File: src/rtl/pipe_alu_pkg.sv
// rtl/pipe_alu_pkg.sv - shared func codes and widths for the pipe_alu_core slice
package pipe_alu_pkg;

    localparam int FUNC_W = 4;

    localparam logic [FUNC_W-1:0] FN_ADD = 4'd0;
    localparam logic [FUNC_W-1:0] FN_SUB = 4'd1;
    localparam logic [FUNC_W-1:0] FN_AND = 4'd2;
    localparam logic [FUNC_W-1:0] FN_OR  = 4'd3;
    localparam logic [FUNC_W-1:0] FN_XOR = 4'd4;
    localparam logic [FUNC_W-1:0] FN_SLL = 4'd5;
    localparam logic [FUNC_W-1:0] FN_SRL = 4'd6;
    localparam logic [FUNC_W-1:0] FN_LI  = 4'd7;

endpackage

File: src/rtl/pipe_alu_exec.sv
// rtl/pipe_alu_exec.sv - combinational ALU for the EX stage
//   func_i   : operation code (codes 8..15 yield zero)
//   a_i, b_i : operands; shifts use the low $clog2(XLEN) bits of b_i
//   imm_i    : immediate, only used by LI
//   result_o : XLEN-bit result, wraps modulo 2^XLEN
module pipe_alu_exec
    import pipe_alu_pkg::*;
#(
    parameter int XLEN = 32
) (
    input  logic [FUNC_W-1:0] func_i,
    input  logic [XLEN-1:0]   a_i,
    input  logic [XLEN-1:0]   b_i,
    input  logic [XLEN-1:0]   imm_i,
    output logic [XLEN-1:0]   result_o
);

    localparam int SHW = $clog2(XLEN);

    logic [SHW-1:0] shamt;
    assign shamt = b_i[SHW-1:0];

    always_comb begin
        result_o = '0;
        case (func_i)
            FN_ADD:  result_o = a_i + b_i;
            FN_SUB:  result_o = a_i - b_i;
            FN_AND:  result_o = a_i & b_i;
            FN_OR:   result_o = a_i | b_i;
            FN_XOR:  result_o = a_i ^ b_i;
            FN_SLL:  result_o = a_i << shamt;
            FN_SRL:  result_o = a_i >> shamt;
            FN_LI:   result_o = imm_i;
            default: result_o = '0;
        endcase
    end

endmodule

File: src/rtl/pipe_alu_core.sv
// rtl/pipe_alu_core.sv - 3-stage in-order ALU pipeline (ID, EX, WB/out) with full forwarding
//   clk, reset          : clock, synchronous active-high reset
//   in_valid / in_ready : op handshake; in_ready = !out_valid || out_ready
//   rs1, rs2, rd, func, imm : op fields
//   out_valid / out_ready   : result handshake; backpressure stalls the whole pipe
//   out_data, out_rd    : result value and its destination register
//   retired             : count of handed-off results, wraps
module pipe_alu_core
    import pipe_alu_pkg::*;
#(
    parameter int XLEN   = 32,
    parameter int NREG   = 32,
    parameter int RIDX_W = $clog2(NREG),
    parameter int CNT_W  = 32
) (
    input  logic              clk,
    input  logic              reset,
    input  logic              in_valid,
    output logic              in_ready,
    input  logic [RIDX_W-1:0] rs1,
    input  logic [RIDX_W-1:0] rs2,
    input  logic [RIDX_W-1:0] rd,
    input  logic [FUNC_W-1:0] func,
    input  logic [XLEN-1:0]   imm,
    output logic              out_valid,
    input  logic              out_ready,
    output logic [XLEN-1:0]   out_data,
    output logic [RIDX_W-1:0] out_rd,
    output logic [CNT_W-1:0]  retired
);

    typedef struct packed {
        logic              valid;
        logic [RIDX_W-1:0] rd;
        logic [FUNC_W-1:0] func;
        logic [XLEN-1:0]   a;
        logic [XLEN-1:0]   b;
        logic [XLEN-1:0]   imm;
    } stage_t;

    logic [XLEN-1:0]   rf_q [NREG];

    stage_t            ex_q, ex_d;
    logic              wb_valid_q;
    logic [RIDX_W-1:0] wb_rd_q;
    logic [XLEN-1:0]   wb_data_q;

    logic              out_valid_q;
    logic [RIDX_W-1:0] out_rd_q;
    logic [XLEN-1:0]   out_data_q;
    logic [CNT_W-1:0]  retired_q;

    logic              advance;
    logic              accept;
    logic [XLEN-1:0]   ex_result;
    logic [XLEN-1:0]   opa, opb;

    assign advance  = !out_valid_q || out_ready;
    assign accept   = in_valid && advance;
    assign in_ready = advance;

    pipe_alu_exec #(.XLEN(XLEN)) u_exec (
        .func_i   (ex_q.func),
        .a_i      (ex_q.a),
        .b_i      (ex_q.b),
        .imm_i    (ex_q.imm),
        .result_o (ex_result)
    );

    // Operand resolution: youngest producer wins (EX over WB over register file).
    // Once WB moves to the output registers the register file already holds the
    // value, so no third forwarding source is needed.
    always_comb begin
        opa = rf_q[rs1];
        if (wb_valid_q && wb_rd_q == rs1) opa = wb_data_q;
        if (ex_q.valid && ex_q.rd == rs1) opa = ex_result;
        if (rs1 == '0) opa = '0;

        opb = rf_q[rs2];
        if (wb_valid_q && wb_rd_q == rs2) opb = wb_data_q;
        if (ex_q.valid && ex_q.rd == rs2) opb = ex_result;
        if (rs2 == '0) opb = '0;
    end

    // Bubbles carry an all-zero payload so idle beats never show stale data.
    always_comb begin
        ex_d = '0;
        if (accept) begin
            ex_d.valid = 1'b1;
            ex_d.rd    = rd;
            ex_d.func  = func;
            ex_d.a     = opa;
            ex_d.b     = opb;
            ex_d.imm   = imm;
        end
    end

    always_ff @(posedge clk) begin
        if (reset) begin
            ex_q        <= '0;
            wb_valid_q  <= 1'b0;
            wb_rd_q     <= '0;
            wb_data_q   <= '0;
            out_valid_q <= 1'b0;
            out_rd_q    <= '0;
            out_data_q  <= '0;
            for (int i = 0; i < NREG; i++) begin
                rf_q[i] <= '0;
            end
        end else if (advance) begin
            ex_q        <= ex_d;
            wb_valid_q  <= ex_q.valid;
            wb_rd_q     <= ex_q.valid ? ex_q.rd : '0;
            wb_data_q   <= ex_q.valid ? ex_result : '0;
            out_valid_q <= wb_valid_q;
            out_rd_q    <= wb_rd_q;
            out_data_q  <= wb_data_q;
            if (wb_valid_q && wb_rd_q != '0) begin
                rf_q[wb_rd_q] <= wb_data_q;
            end
        end
    end

    always_ff @(posedge clk) begin
        if (reset) begin
            retired_q <= '0;
        end else if (out_valid_q && out_ready) begin
            retired_q <= retired_q + CNT_W'(1);
        end
    end

    assign out_valid = out_valid_q;
    assign out_rd    = out_rd_q;
    assign out_data  = out_data_q;
    assign retired   = retired_q;

endmodule

File: config.mk
export PLATFORM = asap7
export DESIGN_NAME = pipe_alu_core
export DESIGN_NICKNAME = d
export VERILOG_FILES = /design/src/rtl/pipe_alu_pkg.sv /design/src/rtl/pipe_alu_exec.sv /design/src/rtl/pipe_alu_core.sv
export SDC_FILE = /design/constraint.sdc
export NUM_CORES = 2
export LEC_CHECK = 0
export BUFFER_PORTS_ARGS = -buffer_cell BUFx2_ASAP7_75t_R
export CAP_MARGIN = 25
export CORE_UTILIZATION = 35
export CORNER = TC
export CTS_CLUSTER_SIZE = 12
export DETAILED_ROUTE_END_ITERATION = 8
export GPL_ROUTABILITY_DRIVEN = 1
export GPL_TIMING_DRIVEN = 0
export PLACE_DENSITY = 0.5
export SKIP_CTS_REPAIR_TIMING = 1
export SLEW_MARGIN = 20
export SYNTH_ARGS = -nofsm -noshare
export SYNTH_HDL_FRONTEND = slang
export SYNTH_SLANG_ARGS = --single-unit
File: constraint.sdc
# times in ps, capacitances in fF
create_clock -name clk -period 560 [get_ports clk]
set_input_delay 84 -clock clk [delete_from_list [all_inputs] [get_ports clk]]
set_output_delay 84 -clock clk [all_outputs]
set_load 0.5 [all_outputs]
; ---- Word-level counts from Yosys, hierarchy flattened
; Memory sizes are Yosys's and may differ from the RTL's.
; Index checks and enable logic that the tools add are counted.
[word_totals]
n_memories = 1
latch_bits = 0
wordCells = 66
output_inout_bits = 71
mem_bits_rw = 1024
register_bits = 214
romBits = 0
[memory_table]
columns = memory, words, width, rd, rd_clocked_by_memory_dff, write_ports, line
row1 = rf_q, 32, 32, 2, 0, 32, pipe_alu_core.sv:41  ; logic [XLEN-1:0] rf_q [NREG];
[classes]
n_mux = 19
n_mul = 0
n_eq_ne = 11
n_reduce_logical = 14
magnitude_cmp = 0
addsub = 3
shift = 2
div_mod_pow = 0
bitwise = 3
[ops]
columns = operator, count
row1 = $mux W32, 8
row2 = $pmux W32 S8, 1
row3 = $mux W106, 1
row4 = $add A32 B1 Y32 const B, 1
row5 = $add A32 B32 Y32, 1
row6 = $and A32 B32 Y32, 1
row7 = $or A32 B32 Y32, 1
row8 = $reduce_or A32 Y1, 1
row9 = $shl A32 B5 Y32, 1
row10 = $shr A32 B5 Y32, 1
row11 = $sub A32 B32 Y32, 1
row12 = $xor A32 B32 Y32, 1
row13 = $eq A5 B5 Y1, 4
row14 = $eq A4 B3 Y1 const B, 4
row15 = $logic_not A5 Y1, 2
row16 = $mux W5, 2
row17 = $eq A4 B2 Y1 const B, 2
row18 = $logic_and A1 B1 Y1, 7
row19 = $mux W1, 7
row20 = $reduce_bool A5 Y1, 1
row21 = $eq A4 B1 Y1 const B, 1
row22 = $logic_not A4 Y1, 1
row23 = $logic_not A1 Y1, 1
row24 = $logic_or A1 B1 Y1, 1

; ---- Logic depth before layout (Yosys ltp)
[logic_depth]
ltp_word = 8
depth_mapped = 18
mapped_depth_nobuf = 14

; ---- By module
; Synthesis repeated with hierarchy kept, for this count alone.
[unflattened]
cells_unflattened = 9520
area_unflattened_um2 = 1142.387
[modules_own_cells]
columns = module, area_each_um2, cells_per_inst, n_inst
row1 = pipe_alu_core, 1011.400, 8231, 1
row2 = pipe_alu_exec, 130.987, 1289, 1

; ---- Least setup slack after synthesis
; Ideal clock, no wire load.
[synth_path]
path_type = flip-flop to flip-flop
from = register out_valid_q, in the netlist out_valid
to = register retired_q[31], in the netlist retired[31]
setup_ps = 17.2
stages_incl_launch_ff = 16
path_slack_ps = -80.0
arrival_time_ps = 622.7
required_ps = 542.8
synth_period_minus_slack_ps = 640.0
path_buffers = 1
cell_sequence = DFFHQNx1 BUFx3 OR2x2 OR5x1 OR4x1 OR5x1 OR5x1 OR3x1 OR3x1 OR2x2 OR3x1 OR3x1 OR3x1 OR3x1 XNOR2x1 AND2x2
[synth_between]
elab_chain_len = 1
[synth_lines]
columns = item, line
row1 = "start, declared", pipe_alu_core.sv:48  ; logic out_valid_q;
row2 = "start signal, assigned", pipe_alu_core.sv:115  ; out_valid_q <= wb_valid_q;
row3 = $logic_and A1 B1 Y1, pipe_alu_core.sv:127  ; end else if (out_valid_q && out_ready) begin
row4 = "end signal, assigned", pipe_alu_core.sv:128  ; retired_q <= retired_q + CNT_W'(1);
row5 = "end, declared", pipe_alu_core.sv:51  ; logic [CNT_W-1:0] retired_q;
; Every way passes these cells.
; A chain may end at the register's enable or synchronous reset.

; ---- Final worst setup path
; Ends and elaborated chain as after synthesis.

==> results_dict.tcl <==
set metrics [dict create \
    cts_sinks 1206 \
    ys_seq_area_share_pct 31.5 \
    layout.area.seq_um2 352 \
    drc 0 \
    dieArea_mm2 0.00342 \
    post_drt_wl_per_cell_um 6.13 \
    startpoint "out_valid$_SDFFE_PP0P_" \
    setup_viol 38 \
    cts_tree "built" \
    r2r_slack_ps -68 \
    viasPerCell 10.8 \
    fillCellCount 15630 \
    fp.dieH_um 58.5 \
    p_leak_nw 1130 \
    async_flop_share_pct 0 \
    nets 9540 \
    start_util_pct 35.2 \
    core_mm2 0.00317 \
    dr.pass1.iters 5 \
    max_cap_violations 0 \
    root_buffer "BUFx16f" \
    rows 208 \
    grt-ovfl-total 0 \
    critPathArrivalTime_ps 748 \
    synth_area_leader_cell "DFFHQNx1" \
    required_ps 680 \
    rsz0062_at_grt "yes" \
    outcome "finished with violations" \
    power.density_mw_per_mm2 6060 \
    synth_area_mm2 0.00112 \
    syn_inst 9139 \
    period_minus_slack_ps 628 \
    gp_congestion 0.782 \
    syn_area_per_cell_um2 0.122 \
    antennaDiodeCount 0 \
    grt_max_degree 17 \
    drt-initial-drc-count 2794 \
    yosysWarnings 1 \
    cts-htree-levels 3 \
    reg2reg_to "retired[31]$_SDFFE_PP0P_" \
    p_total_w 0.00730 \
    synthTopCellsByArea "DFFHQNx1, OAI21x1, OR3x1" \
    synth_cell_types 43 \
    yosysMostFrequentCell "OR3x1" \
    synth_fp_nets 9194 \
    placedCellCount 9885 \
    reg2reg_depth 15 \
    areaGrowthSynthToFinish_pct 8.04 \
    cts_inserted_buffers 114 \
    vias 108872 \
    stdcell_count 10116 \
    start_kind "flip-flop" \
    worstReg2RegStart "out_valid$_SDFFE_PP0P_" \
    relSlewSlack_pct 47.3 \
    cp_max_fo 4 \
    insertion_delay_ps 137 \
    slew_viol_final 0 \
    endpoint_kind "flip-flop" \
    finClkSkew_ps 23.1 \
    fin_tns_setup_ps -817 \
    final_hold_viol_count 0 \
    multi_input_area_um2 674 \
    pin_count 126 \
    hold_path_class "input port to flip-flop" \
    vdd_ir_drop_max_mv 3.31 \
    hpwl_um 48000 \
    synth_top_area_share_pct 31.5 \
    tightest_slew_ps 169 \
    clk_pin_slew_ps 13 \
    ys_ff_latch 1206 \
    grt_usage_pct 20.6 \
    die_x_um 58.5 \
    drt_wl_total_um 62000 \
    grt_pass1_vias 83755 \
    port_buffers 120 \
    synth_top_cells_by_count "OR3x1, DFFHQNx1, OAI21x1, BUFx2, AO21x1" \
    fin_util_pct 38.1 \
    final_layout_size_suffix_gt1_share_pct 37.3 \
    endpoint "retired[31]$_SDFFE_PP0P_" \
    setup_ws_ps -68.4 \
    cts_max_path_buffers 4 \
    ant_nets 0 \
    grt_pass1_wl_um 76700 \
    max_freq_mhz 1590 \
    min_period_over_period_pct 112 \
    ys.flop_type "DFFHQNx1" \
    violations "negative setup slack" \
    crit_type "flip-flop to flip-flop" \
]
layout make-up:
cell class | instances | share of cell area [%]
timing repair buffer | 231 | 1.55
clock buffer | 118 | 4.08
clock inverter | 3 | 0.0702
inverter | 324 | 1.19
multi-input combinational | 6553 | 55.9
buffer | 1055 | 6.51
sequential | 1206 | 29.2
tap | 626 | 1.51
through the flow:
step,instance area [µm²],hold slack (ps),setup WS [ps]
2_1_floorplan,1120,61.3,-61.7
3_3_place_gp,1140,63.1,-179
3_5_place_dp,1140,62.9,-179
4_1_cts,1190,-26.7,-128
5_1_grt,1210,0.173,-84.5
6_report,1210,7.96,-68.4
power by group:
group          switching [W]  internal (W)  leakage [nW]
clock network        0.00108       0.00199          81.1
registers          0.0000132       0.00260           264
logic               0.000969      0.000655           783
total                0.00206       0.00524          1130
worst min path at each step:
stage	from	to	slack (ps)	depth (start not counted)
CTS	imm[9]	ex_q[9]$_SDFFE_PP0P_	-27	3
detailed placement	rf_q[5][11]$_SDFFCE_PN0P_	rf_q[5][11]$_SDFFCE_PN0P_	63	2
global placement	rf_q[5][11]$_SDFFCE_PN0P_	rf_q[5][11]$_SDFFCE_PN0P_	63	2
global route	imm[19]	ex_q[19]$_SDFFE_PP0P_	0.2	3
floorplan	rf_q[17][11]$_SDFFCE_PN0P_	rf_q[17][11]$_SDFFCE_PN0P_	61	2
finish	imm[19]	ex_q[19]$_SDFFE_PP0P_	8	3
critical path, stage by stage (launching register included):
cell	delay (ps)
DFFHQNx1	52
BUFx6f	22
OR2x2	24
OR5x2	59
OR4x1	50
OR5x1	56
OR5x1	49
OR3x1	38
OR3x1	34
OR2x2	30
OR3x1	37
OR3x2	42
OR3x1	40
OR3x1	39
XNOR2x1	24
AND2x2	20
registers in the layout (all words and copies together) (netlist names):
register    flops
out_data       32
out_valid       1
wb_rd_q         5
rf_q          992
out_rd          5
retired        32
wb_valid_q      1
wb_data_q      32
ex_q          106
routing by layer:
metal | GRT usage, % | vias up | routed length (µm) | share of wire, %
M1 | - | 33320 | - | -
M4 | 11.8 | 2377 | 10200 | 16
M2 | 39.6 | 60679 | 18700 | 30
M5 | 9.61 | 189 | 4870 | 7.9
M6 | 0 | 6 | 162 | 0.26
M3 | 40.3 | 12301 | 28100 | 45
M7 | 0.0290 | - | 19 | 0.031
logic make-up after synthesis:
group	after synthesis	synth area share [%]
AO/OA/AOI/OAI	3401	34.5
AND/OR/NAND/NOR	3017	23.9
buffers and inverters	1381	8.23
flip-flops	1206	31.5
XOR/XNOR	117	1.68
adder cells (fa/ha/maj)	17	0.200
cells in the final DEF, fill, tap and decap left out, types with 213 or more instances in the layout:
cell type and n:
OR3x1 1408, DFFHQNx1 1201, BUFx2 1159, OAI21x1 1101, AO21x1 731, AND2x2 649, OA211x2 521, OA21x2 434
NAND2x1 364, INVx1 317, AO22x1 213
Note: power is estimated with default switching activity, not from simulation.
